## config.mk

```make
export PLATFORM = ihp-sg13g2
export DESIGN_NAME = mem_arbiter_flat
export DESIGN_NICKNAME = d
export VERILOG_FILES = /design/src/rtl/mem_arb_pkg.sv /design/src/rtl/mem_arbiter_if.sv /design/src/rtl/mem_arb_pick.sv /design/src/rtl/mem_arbiter.sv /design/src/flat_wrapper.sv
export SDC_FILE = /design/constraint.sdc
export NUM_CORES = 1
export LEC_CHECK = 0
export BUFFER_PORTS_ARGS = -buffer_cell sg13g2_buf_1
export CAP_MARGIN = 0
export CORE_MARGIN = 24
export CORE_UTILIZATION = 49
export DETAILED_ROUTE_END_ITERATION = 16
export PLACE_DENSITY = 0.81
export SLEW_MARGIN = 10
export SYNTH_ARGS = -nofsm -noshare
export SYNTH_HDL_FRONTEND = slang
export SYNTH_SLANG_ARGS = --single-unit
```

## constraint.sdc

```tcl
create_clock -name clk -period 6.9 [get_ports clk]
set_clock_uncertainty 0.2 [all_clocks]
set_input_delay 1.38 -clock clk [delete_from_list [all_inputs] [get_ports clk]]
set_output_delay 1.38 -clock clk [all_outputs]
set_load 0.05 [all_outputs]
```

## src/rtl/mem_arb_pkg.sv

```systemverilog
// Shared types and constants for the instruction/data RAM-port arbiter.
package mem_arb_pkg;

  localparam int unsigned WAIT_W     = 3;
  localparam logic [63:0] DWORD_MASK = ~64'h7;

  typedef enum logic [1:0] {IDLE, ISSUE, WAIT, RESP} arb_state_t;
  typedef enum logic {GNT_INSTR, GNT_DATA} arb_grant_t;

endpackage

```

## src/rtl/mem_arbiter_if.sv

```systemverilog
// Requester and RAM-side signal bundle; the arbiter uses the slave modport,
// the requesters plus RAM model use the master modport.
interface mem_arbiter_if #(
  parameter int unsigned ADDR_W = 64
);
  logic              i_req;
  logic [ADDR_W-1:0] i_addr;
  logic [31:0]       i_rdata;
  logic              i_done;
  logic              d_req;
  logic              d_we;
  logic [ADDR_W-1:0] d_addr;
  logic [63:0]       d_wdata;
  logic [63:0]       d_rdata;
  logic              d_done;
  logic [ADDR_W-1:0] mem_addr;
  logic [63:0]       mem_wdata;
  logic              mem_we;
  logic [63:0]       mem_rdata;

  modport slave (
    input  i_req, i_addr, d_req, d_we, d_addr, d_wdata, mem_rdata,
    output i_rdata, i_done, d_rdata, d_done, mem_addr, mem_wdata, mem_we
  );

  modport master (
    output i_req, i_addr, d_req, d_we, d_addr, d_wdata, mem_rdata,
    input  i_rdata, i_done, d_rdata, d_done, mem_addr, mem_wdata, mem_we
  );
endinterface

```

## src/rtl/mem_arb_pick.sv

```systemverilog
// Fetch/data priority select with a saturating fetch-starvation counter.
module mem_arb_pick
  import mem_arb_pkg::*;
#(
  parameter int unsigned STARVE_MAX = 4
) (
  input  logic       clk,
  input  logic       reset,
  input  logic       i_req,
  input  logic       d_req,
  input  logic       arb,
  output arb_grant_t grant
);

  localparam int unsigned SW = (STARVE_MAX < 1) ? 1 : $clog2(STARVE_MAX + 1);

  logic [SW-1:0] starve_q;
  logic [SW-1:0] starve_d;
  logic          starved;

  // Data has priority unless fetch has lost STARVE_MAX times in a row.
  always_comb begin
    starved  = (starve_q == SW'(STARVE_MAX));
    grant    = (d_req && !(i_req && starved)) ? GNT_DATA : GNT_INSTR;
    starve_d = starve_q;
    if (arb) begin
      if (grant == GNT_INSTR) begin
        starve_d = '0;
      end else if (i_req && !starved) begin
        starve_d = starve_q + 1'b1;
      end
    end
  end

  always_ff @(posedge clk or posedge reset) begin
    if (reset) begin
      starve_q <= '0;
    end else begin
      starve_q <= starve_d;
    end
  end

endmodule

```

## src/rtl/mem_arbiter.sv

```systemverilog
// Single RAM port shared by instruction fetch and data load/store.
// Optional MEM_ARBITER_STATS_EN adds grant/conflict counters.
module mem_arbiter
  import mem_arb_pkg::*;
#(
  parameter int unsigned ADDR_W     = 64,
  parameter int unsigned MEM_LAT    = 1,
  parameter int unsigned STARVE_MAX = 4
) (
  input  logic         clk,
  input  logic         reset,
  mem_arbiter_if.slave bus
`ifdef MEM_ARBITER_STATS_EN
  ,
  output logic [31:0]  stat_i_grants,
  output logic [31:0]  stat_d_grants,
  output logic [31:0]  stat_conflicts
`endif
);

  arb_state_t        state_q;
  arb_grant_t        gnt_q;
  arb_grant_t        grant;
  logic              we_q;
  logic              hi_q;
  logic [WAIT_W-1:0] wait_q;
  logic [ADDR_W-1:0] mem_addr_q;
  logic [63:0]       mem_wdata_q;
  logic              mem_we_q;
  logic [31:0]       i_rdata_q;
  logic [63:0]       d_rdata_q;
  logic              i_done_q;
  logic              d_done_q;
  logic              arb;

  assign arb = (state_q == IDLE) && (bus.i_req || bus.d_req);

  mem_arb_pick #(.STARVE_MAX(STARVE_MAX)) u_pick (
    .clk   (clk),
    .reset (reset),
    .i_req (bus.i_req),
    .d_req (bus.d_req),
    .arb   (arb),
    .grant (grant)
  );

  // RAM-side outputs are loaded at the grant edge so they are live during ISSUE.
  always_ff @(posedge clk or posedge reset) begin
    if (reset) begin
      state_q     <= IDLE;
      gnt_q       <= GNT_INSTR;
      we_q        <= 1'b0;
      hi_q        <= 1'b0;
      wait_q      <= '0;
      mem_addr_q  <= '0;
      mem_wdata_q <= '0;
      mem_we_q    <= 1'b0;
      i_rdata_q   <= '0;
      d_rdata_q   <= '0;
      i_done_q    <= 1'b0;
      d_done_q    <= 1'b0;
    end else begin
      mem_we_q <= 1'b0;
      i_done_q <= 1'b0;
      d_done_q <= 1'b0;
      unique case (state_q)
        IDLE: begin
          if (arb) begin
            gnt_q   <= grant;
            state_q <= ISSUE;
            if (grant == GNT_DATA) begin
              we_q        <= bus.d_we;
              mem_we_q    <= bus.d_we;
              mem_addr_q  <= bus.d_addr & ADDR_W'(DWORD_MASK);
              mem_wdata_q <= bus.d_wdata;
            end else begin
              we_q       <= 1'b0;
              hi_q       <= bus.i_addr[2];
              mem_addr_q <= bus.i_addr & ADDR_W'(DWORD_MASK);
            end
          end
        end
        ISSUE: begin
          if (we_q) begin
            d_done_q <= 1'b1;
            state_q  <= RESP;
          end else begin
            wait_q  <= WAIT_W'(MEM_LAT - 1);
            state_q <= WAIT;
          end
        end
        WAIT: begin
          if (wait_q == '0) begin
            if (gnt_q == GNT_INSTR) begin
              i_rdata_q <= hi_q ? bus.mem_rdata[63:32] : bus.mem_rdata[31:0];
              i_done_q  <= 1'b1;
            end else begin
              d_rdata_q <= bus.mem_rdata;
              d_done_q  <= 1'b1;
            end
            state_q <= RESP;
          end else begin
            wait_q <= wait_q - 1'b1;
          end
        end
        RESP: begin
          state_q <= IDLE;
        end
        default: begin
          state_q <= IDLE;
        end
      endcase
    end
  end

  assign bus.mem_addr  = mem_addr_q;
  assign bus.mem_wdata = mem_wdata_q;
  assign bus.mem_we    = mem_we_q;
  assign bus.i_rdata   = i_rdata_q;
  assign bus.i_done    = i_done_q;
  assign bus.d_rdata   = d_rdata_q;
  assign bus.d_done    = d_done_q;

`ifdef MEM_ARBITER_STATS_EN
  always_ff @(posedge clk or posedge reset) begin
    if (reset) begin
      stat_i_grants  <= '0;
      stat_d_grants  <= '0;
      stat_conflicts <= '0;
    end else begin
      if (arb && grant == GNT_INSTR) stat_i_grants <= stat_i_grants + 32'd1;
      if (arb && grant == GNT_DATA)  stat_d_grants <= stat_d_grants + 32'd1;
      if (state_q == IDLE && bus.i_req && bus.d_req) stat_conflicts <= stat_conflicts + 32'd1;
    end
  end
`endif

endmodule
```

## src/flat_wrapper.sv

```systemverilog
// flat-port wrapper written by rule: the top's interface ports become plain ports
module mem_arbiter_flat import mem_arb_pkg::*;
#(
  parameter int unsigned ADDR_W     = 64,
  parameter int unsigned MEM_LAT    = 1,
  parameter int unsigned STARVE_MAX = 4
)
  (clk, reset, bus_i_req, bus_i_addr, bus_d_req, bus_d_we, bus_d_addr, bus_d_wdata, bus_mem_rdata, bus_i_rdata, bus_i_done, bus_d_rdata, bus_d_done, bus_mem_addr, bus_mem_wdata, bus_mem_we);
  mem_arbiter_if #(.ADDR_W(ADDR_W)) bus_i ();
  input  logic clk;
  input  logic reset;
  input wire logic [$bits(bus_i.i_req)-1:0] bus_i_req;
  input wire logic [$bits(bus_i.i_addr)-1:0] bus_i_addr;
  input wire logic [$bits(bus_i.d_req)-1:0] bus_d_req;
  input wire logic [$bits(bus_i.d_we)-1:0] bus_d_we;
  input wire logic [$bits(bus_i.d_addr)-1:0] bus_d_addr;
  input wire logic [$bits(bus_i.d_wdata)-1:0] bus_d_wdata;
  input wire logic [$bits(bus_i.mem_rdata)-1:0] bus_mem_rdata;
  output wire logic [$bits(bus_i.i_rdata)-1:0] bus_i_rdata;
  output wire logic [$bits(bus_i.i_done)-1:0] bus_i_done;
  output wire logic [$bits(bus_i.d_rdata)-1:0] bus_d_rdata;
  output wire logic [$bits(bus_i.d_done)-1:0] bus_d_done;
  output wire logic [$bits(bus_i.mem_addr)-1:0] bus_mem_addr;
  output wire logic [$bits(bus_i.mem_wdata)-1:0] bus_mem_wdata;
  output wire logic [$bits(bus_i.mem_we)-1:0] bus_mem_we;
  assign bus_i.i_req = bus_i_req;
  assign bus_i.i_addr = bus_i_addr;
  assign bus_i.d_req = bus_d_req;
  assign bus_i.d_we = bus_d_we;
  assign bus_i.d_addr = bus_d_addr;
  assign bus_i.d_wdata = bus_d_wdata;
  assign bus_i.mem_rdata = bus_mem_rdata;
  assign bus_i_rdata = bus_i.i_rdata;
  assign bus_i_done = bus_i.i_done;
  assign bus_d_rdata = bus_i.d_rdata;
  assign bus_d_done = bus_i.d_done;
  assign bus_mem_addr = bus_i.mem_addr;
  assign bus_mem_wdata = bus_i.mem_wdata;
  assign bus_mem_we = bus_i.mem_we;
  mem_arbiter #(.ADDR_W(ADDR_W), .MEM_LAT(MEM_LAT), .STARVE_MAX(STARVE_MAX)) u_core (.clk(clk), .reset(reset), .bus(bus_i));
endmodule
```

# [After elaboration in Yosys (flattened, before gate mapping)]
# Cells that the tools add are included.
[word_totals] inputBits=261 reg_bits=238 output_inout_bits=227 word_cells=66
[classes] n_reduce_logical=18 addsub=2 n_eq_ne=9 n_mux=22 n_bitwise=2
[ops] cell="2-to-1 mux 64 bit" n=1
[ops] cell="2-to-1 mux 32 bit" n=1
[ops] cell="AND reduction 3 bit" n=5
[ops] cell="2-to-1 mux 3 bit" n=4
[ops] cell="2-to-1 mux 1 bit" n=11
[ops] cell="one-hot mux 2 bit (4 select lines)" n=1
[ops] cell="inequality test 2 bit (second input constant)" n=3
[ops] cell="one-hot mux 3 bit (2 select lines)" n=1
[ops] cell="AND reduction 2 bit" n=3
[ops] cell="== test 2 bit (second input constant)" n=2
[ops] cell="logical AND 1 bit" n=4
[ops] cell="2-to-1 mux 2 bit" n=2
[ops] cell="inequality test 2 x 1 -> 1 bit (second input constant)" n=2
[ops] cell="adder 3 x 1 -> 3 bit (second input constant)" n=1
[ops] cell="== test 3 bit (second input constant)" n=1
[ops] cell="zero test 3 bit" n=1
[ops] cell="subtractor 3 x 1 -> 3 bit (second input constant)" n=1
[ops] cell="== test 2 x 1 -> 1 bit (second input constant)" n=1
[ops] cell="zero test 1 bit" n=2
[ops] cell="zero test 2 bit" n=1
[ops] cell="NOT 1 bit" n=2
[ops] cell="one-hot mux 1 bit (2 select lines)" n=1
[ops] cell="nonzero test 2 bit" n=1
[ops] cell="logical OR 1 bit" n=1

# [Depth between registers and ports, before layout]
[logic_depth] depth_word=8 ltp_mapped=9 ltp_nobuf=4

# [Hierarchy]
# A second synthesis with hierarchy kept.
[unflattened] cells_unflattened=651 area_unflattened_um2=18766.3
[by_module_without_submodules] mod="mem_arbiter" n_inst=1 area_each_um2=18410.7 cells_per_inst=625 seq_area_each_um2=11365.4
[by_module_without_submodules] mod="mem_arb_pick" n_inst=1 area_each_um2=355.5 cells_per_inst=26 seq_area_each_um2=147.0

# [Worst setup path before layout]
# Ideal clock, no wire load.
[synth_timing] path_kind="in2reg" startpoint="input port bus_i_req" endpoint="register u_core.mem_wdata_q[10] (netlist: u_core.bus.mem_wdata[10])" n_path_buf=4 setup_slack_ns=4.473 arrival_ns=2.103 required_ns=6.577 stages=8 setup_time_ns=0.123 cell_sequence="and2_1 a21oi_2 buf_4 and2_1 buf_2 buf_8 buf_8 mux2_1"
[synth_via] elab_chain_len=5 word_cells_on_any_way=7 classes_between="mux: 1; reduce/logical: 6"
[synth_lines] item="start, declared" line="flat_wrapper.sv:12" text="input wire logic [$bits(bus_i.i_req)-1:0] bus_i_req;"
[synth_lines] item="logical AND 1 bit" line="mem_arb_pick.sv:24" text="grant = (d_req && !(i_req && starved)) ? GNT_DATA : GNT_INSTR;"
[synth_lines] item="zero test 1 bit" line="mem_arb_pick.sv:24"
[synth_lines] item="logical AND 1 bit" line="mem_arb_pick.sv:24"
[synth_lines] item="2-to-1 mux 1 bit" line="mem_arb_pick.sv:24"
[synth_lines] item="AND reduction 3 bit (no line) (*)"
[synth_lines] item="end signal, assigned" line="mem_arbiter.sv:75" text="mem_wdata_q <= bus.d_wdata;"
[synth_lines] item="end, declared" line="mem_arbiter.sv:28" text="logic [63:0] mem_wdata_q;"
# Mark *: on every way between the ends. The rest lies on a longest branch, timed or not.
# A chain may end at the register's enable or synchronous reset.

==> impl_metrics.csv <==
group,metric,value,unit
die,num_rows,50,
die,die_h,242,microns
yosys,synth-seq-cells,235,
worst_setup_path,crit_path_end,"u_core.bus.mem_addr[37]$_DFFE_PP0P_",
die,tap_cells,0,
timing,fin_setup_tns,0,ps
yosys,ys_types,27,
clock_tree,cts_tree,"done",
global_routing,grt_antenna_before_repair,0,
final_layout,final_util,0.644,
yosys,yosys_warnings,1,
timing,fmax,313,MHz
final_layout,area_delta_synth_final,27.6,%
detailed_routing,dr.pass1.iters,5,
worst_setup_path,cp.required,6810,ps
worst_setup_path,startpoint_type,"primary input",
placement,pre_cts_slack,3410,ps
clock_tree,clock_sinks,235,
worst_setup_path,r2r_cells,8,
pwr,design_power_total,6700,uW
placement,port_buffers,479,
yosys,synth_flop_cell,"dfrbpq_1",
detailed_routing,drc,0,
die,start_util,0.505,
global_routing,grt_pass1_vias,8638,
yosys,synthesis.instances,786,
clock_tree,post_cts_resized,0,
global_routing,grt_max_degree,9,
placement,gp_congestion,0.640,
die,fp.dieW,242,microns
timing,slew_headroom,0.852,
die,core,36700,sq um
clock_tree,cts_setup_buffers,0,
yosys,syn-cell-area,18500,sq um
flow_run,timing.max_cap.violations,0,
worst_setup_path,r2r-end,"u_core.bus.d_rdata[9]$_DFFE_PP0P_",
pwr,power_density,284,nW/um^2
global_routing,grt_first_pass_wirelength,68000,microns
detailed_routing,drtIter0Drc,453,
timing,finalCriticalPeriod,3190,ps
clock_tree,ctsHoldBuffers,0,
worst_setup_path,cp-startpoint,"reset",
detailed_routing,ant_nets,0,
clock_tree,cts_buffer_depth,3,
timing,setup_slack,3710,ps
detailed_routing,vias,7911,
clock_tree,cts_inserted_buffers,39,
detailed_routing,avgViaCountPerCell,5.83,
final_layout,drive_above_1_share,0.0339,
worst_hold_path,timing.hold.worst.start,"u_core.wait_q[1]$_DFFE_PP0P_",
worst_setup_path,arrival,3100,ps
timing,max_slew.worst_pin.slew,371,ps
worst_setup_path,worstSetupEndpointType,"asynchronous set/reset pin",
clock_tree,cts.clk_slew.worst_paths,20,ps
final_layout,antenna_cells,0,
worst_setup_path,critPathKind,"in2async",
timing,fin_crit_sh,0.462,
timing,setup_viol_count_final,0,
outcome,status,"finished, final reports clean",
detailed_routing,wl_per_cell,34.8,microns
yosys,syn_area_per_cell,23.5,sq um
timing,rsz0062_at_grt,"false",
worst_setup_path,cp_max_fo,8,
clock_tree,htreeDepth,3,
pwr,max-vdd-ir-drop,4760,uV
final_layout,nNetsFinal,1617,
timing,hold_viol_final,0,
global_routing,grt.overflow.total,0,
worst_setup_path,timing.rr.start,"u_core.state_q[1]$_DFFE_PP0P_",
timing,drv_fanout,0,
worst_hold_path,holdCritPathClass,"reg2reg",
die,ios,488,
global_routing,grt_use_total,0.104,
placement,dp_hpwl,39700,microns
clock_tree,cts_root_buf,"buf_8",
worst_setup_path,ff2ff_setup_slack,4750,ps
clock_tree,clk_latency,290,ps
pwr,leakage,1.00,uW
detailed_routing,totalWireLength,47300,microns
yosys,ys_seq_area_frac,0.622,
die,die_area,58700,sq um
timing,drv_slew,0,
## synth_stat cells (2+ instances only)
cell type	number	share of area
a21o_1	2	0.0014
a21oi_1	5	0.0025
a22oi_1	62	0.036
and2_1	66	0.032
buf_1	20	0.0078
buf_16	6	0.015
buf_2	12	0.0059
buf_4	14	0.011
buf_8	6	0.0077
dfrbpq_1	235	0.62
inv_1	67	0.020
mux2_1	194	0.19
nand2_1	6	0.0024
nand2b_1	4	0.0020
nand3_1	2	0.00098
nand4_1	2	0.0012
nor2_1	4	0.0016
nor2_2	2	0.0012
nor2b_1	2	0.00098
o21ai_1	68	0.033
## worst min-delay path by stage
stage                                               endpoint  slack, ps  cells after the start
after global placement          u_core.wait_q[0]$_DFFE_PP0P_         90                      1
after CTS                       u_core.wait_q[1]$_DFFE_PP0P_        100                      2
after detailed placement        u_core.wait_q[1]$_DFFE_PP0P_         90                      2
after global routing      u_core.bus.d_rdata[44]$_DFFE_PP0P_        120                      1
final                           u_core.wait_q[1]$_DFFE_PP0P_        100                      2
after floorplan                 u_core.wait_q[0]$_DFFE_PP0P_         70                      1
## logic make-up (layout without fill, tap and decap cells)
| group | Yosys count | in the layout | share of synthesized area |
|---|---|---|---|
| AOI/OAI and AO/OA | 138 | 138 | 0.0743 |
| xor gates and xnor gates | 1 | 1 | 0.000785 |
| buffers and inverters | 125 | 694 | 0.0668 |
| DFF | 235 | 235 | 0.622 |
| muxes | 194 | 194 | 0.190 |
| other | 1 | 3 | 0.000392 |
| and+or+nand+nor | 92 | 92 | 0.0451 |
## through the flow
stage / instances / area [sq um] / hold slack (ps)
6_report: 1357 / 23600 / 99.9
2_1_floorplan: 788 / 18500 / 73.2
5_1_grt: 1357 / 23600 / 123
4_1_cts: 1357 / 23600 / 101
3_3_place_gp: 1315 / 21900 / 87.2
3_5_place_dp: 1315 / 21900 / 94.2
## flip-flops by register name, summed over array words and instances (netlist names), 2 cells and up
name and count:
u_core.u_pick.starve_q 3, u_core.bus.mem_wdata 64, u_core.bus.mem_addr 61, u_core.state_q 2
u_core.wait_q 3, u_core.bus.i_rdata 32, u_core.bus.d_rdata 64
## layer usage
layer	vias to the layer above	wire length, microns	global-route usage
Metal1	4039	-	-
Metal2	3703	23100	0.240
Metal3	166	23200	0.180
Metal4	3	1000	0.000372
Metal5	-	21	0
## layout make-up
cell class	instances	area (sq um)
clock buffers	42	1710
multi-input cells	425	5750
tie cells	3	21.8
repair buffers	585	4250
flip-flops and latches	235	11500
inverters	67	365
fillers	1692	13100
## critical path, stage by stage
cell   delay, ps
buf_1         50
inv_1         40
buf_1        200
buf_1        230
buf_1        190
buf_1        250
buf_1        250
buf_1        240
buf_1        250
## report_power, final
| part | switching, uW | internal [uW] | total [uW] |
|---|---|---|---|
| Combinational | 1720 | 783 | 2500 |
| Clock | 388 | 789 | 1180 |
| Sequential | 240 | 2780 | 3020 |
## layout by cell type (no fill, tap or decap)
cell	Yosys	final
a21o_1	2	2
a21oi_1	5	5
a21oi_2	1	1
a22oi_1	62	62
and2_1	66	66
buf_1	20	585
buf_16	6	33
buf_8	6	9
dfrbpq_1	235	235
inv_1	67	67
mux2_1	194	194
nand2_1	6	6
nand2b_1	4	4
nand3_1	2	2
nand3b_1	1	1
nand4_1	2	2
nor2_1	4	4
nor2_2	2	2
nor2b_1	2	2
nor2b_2	1	1
o21ai_1	68	68
or2_1	1	1
or3_1	1	1
tielo	1	3
xor2_1	1	1
Power figures use the tool's default switching activity.
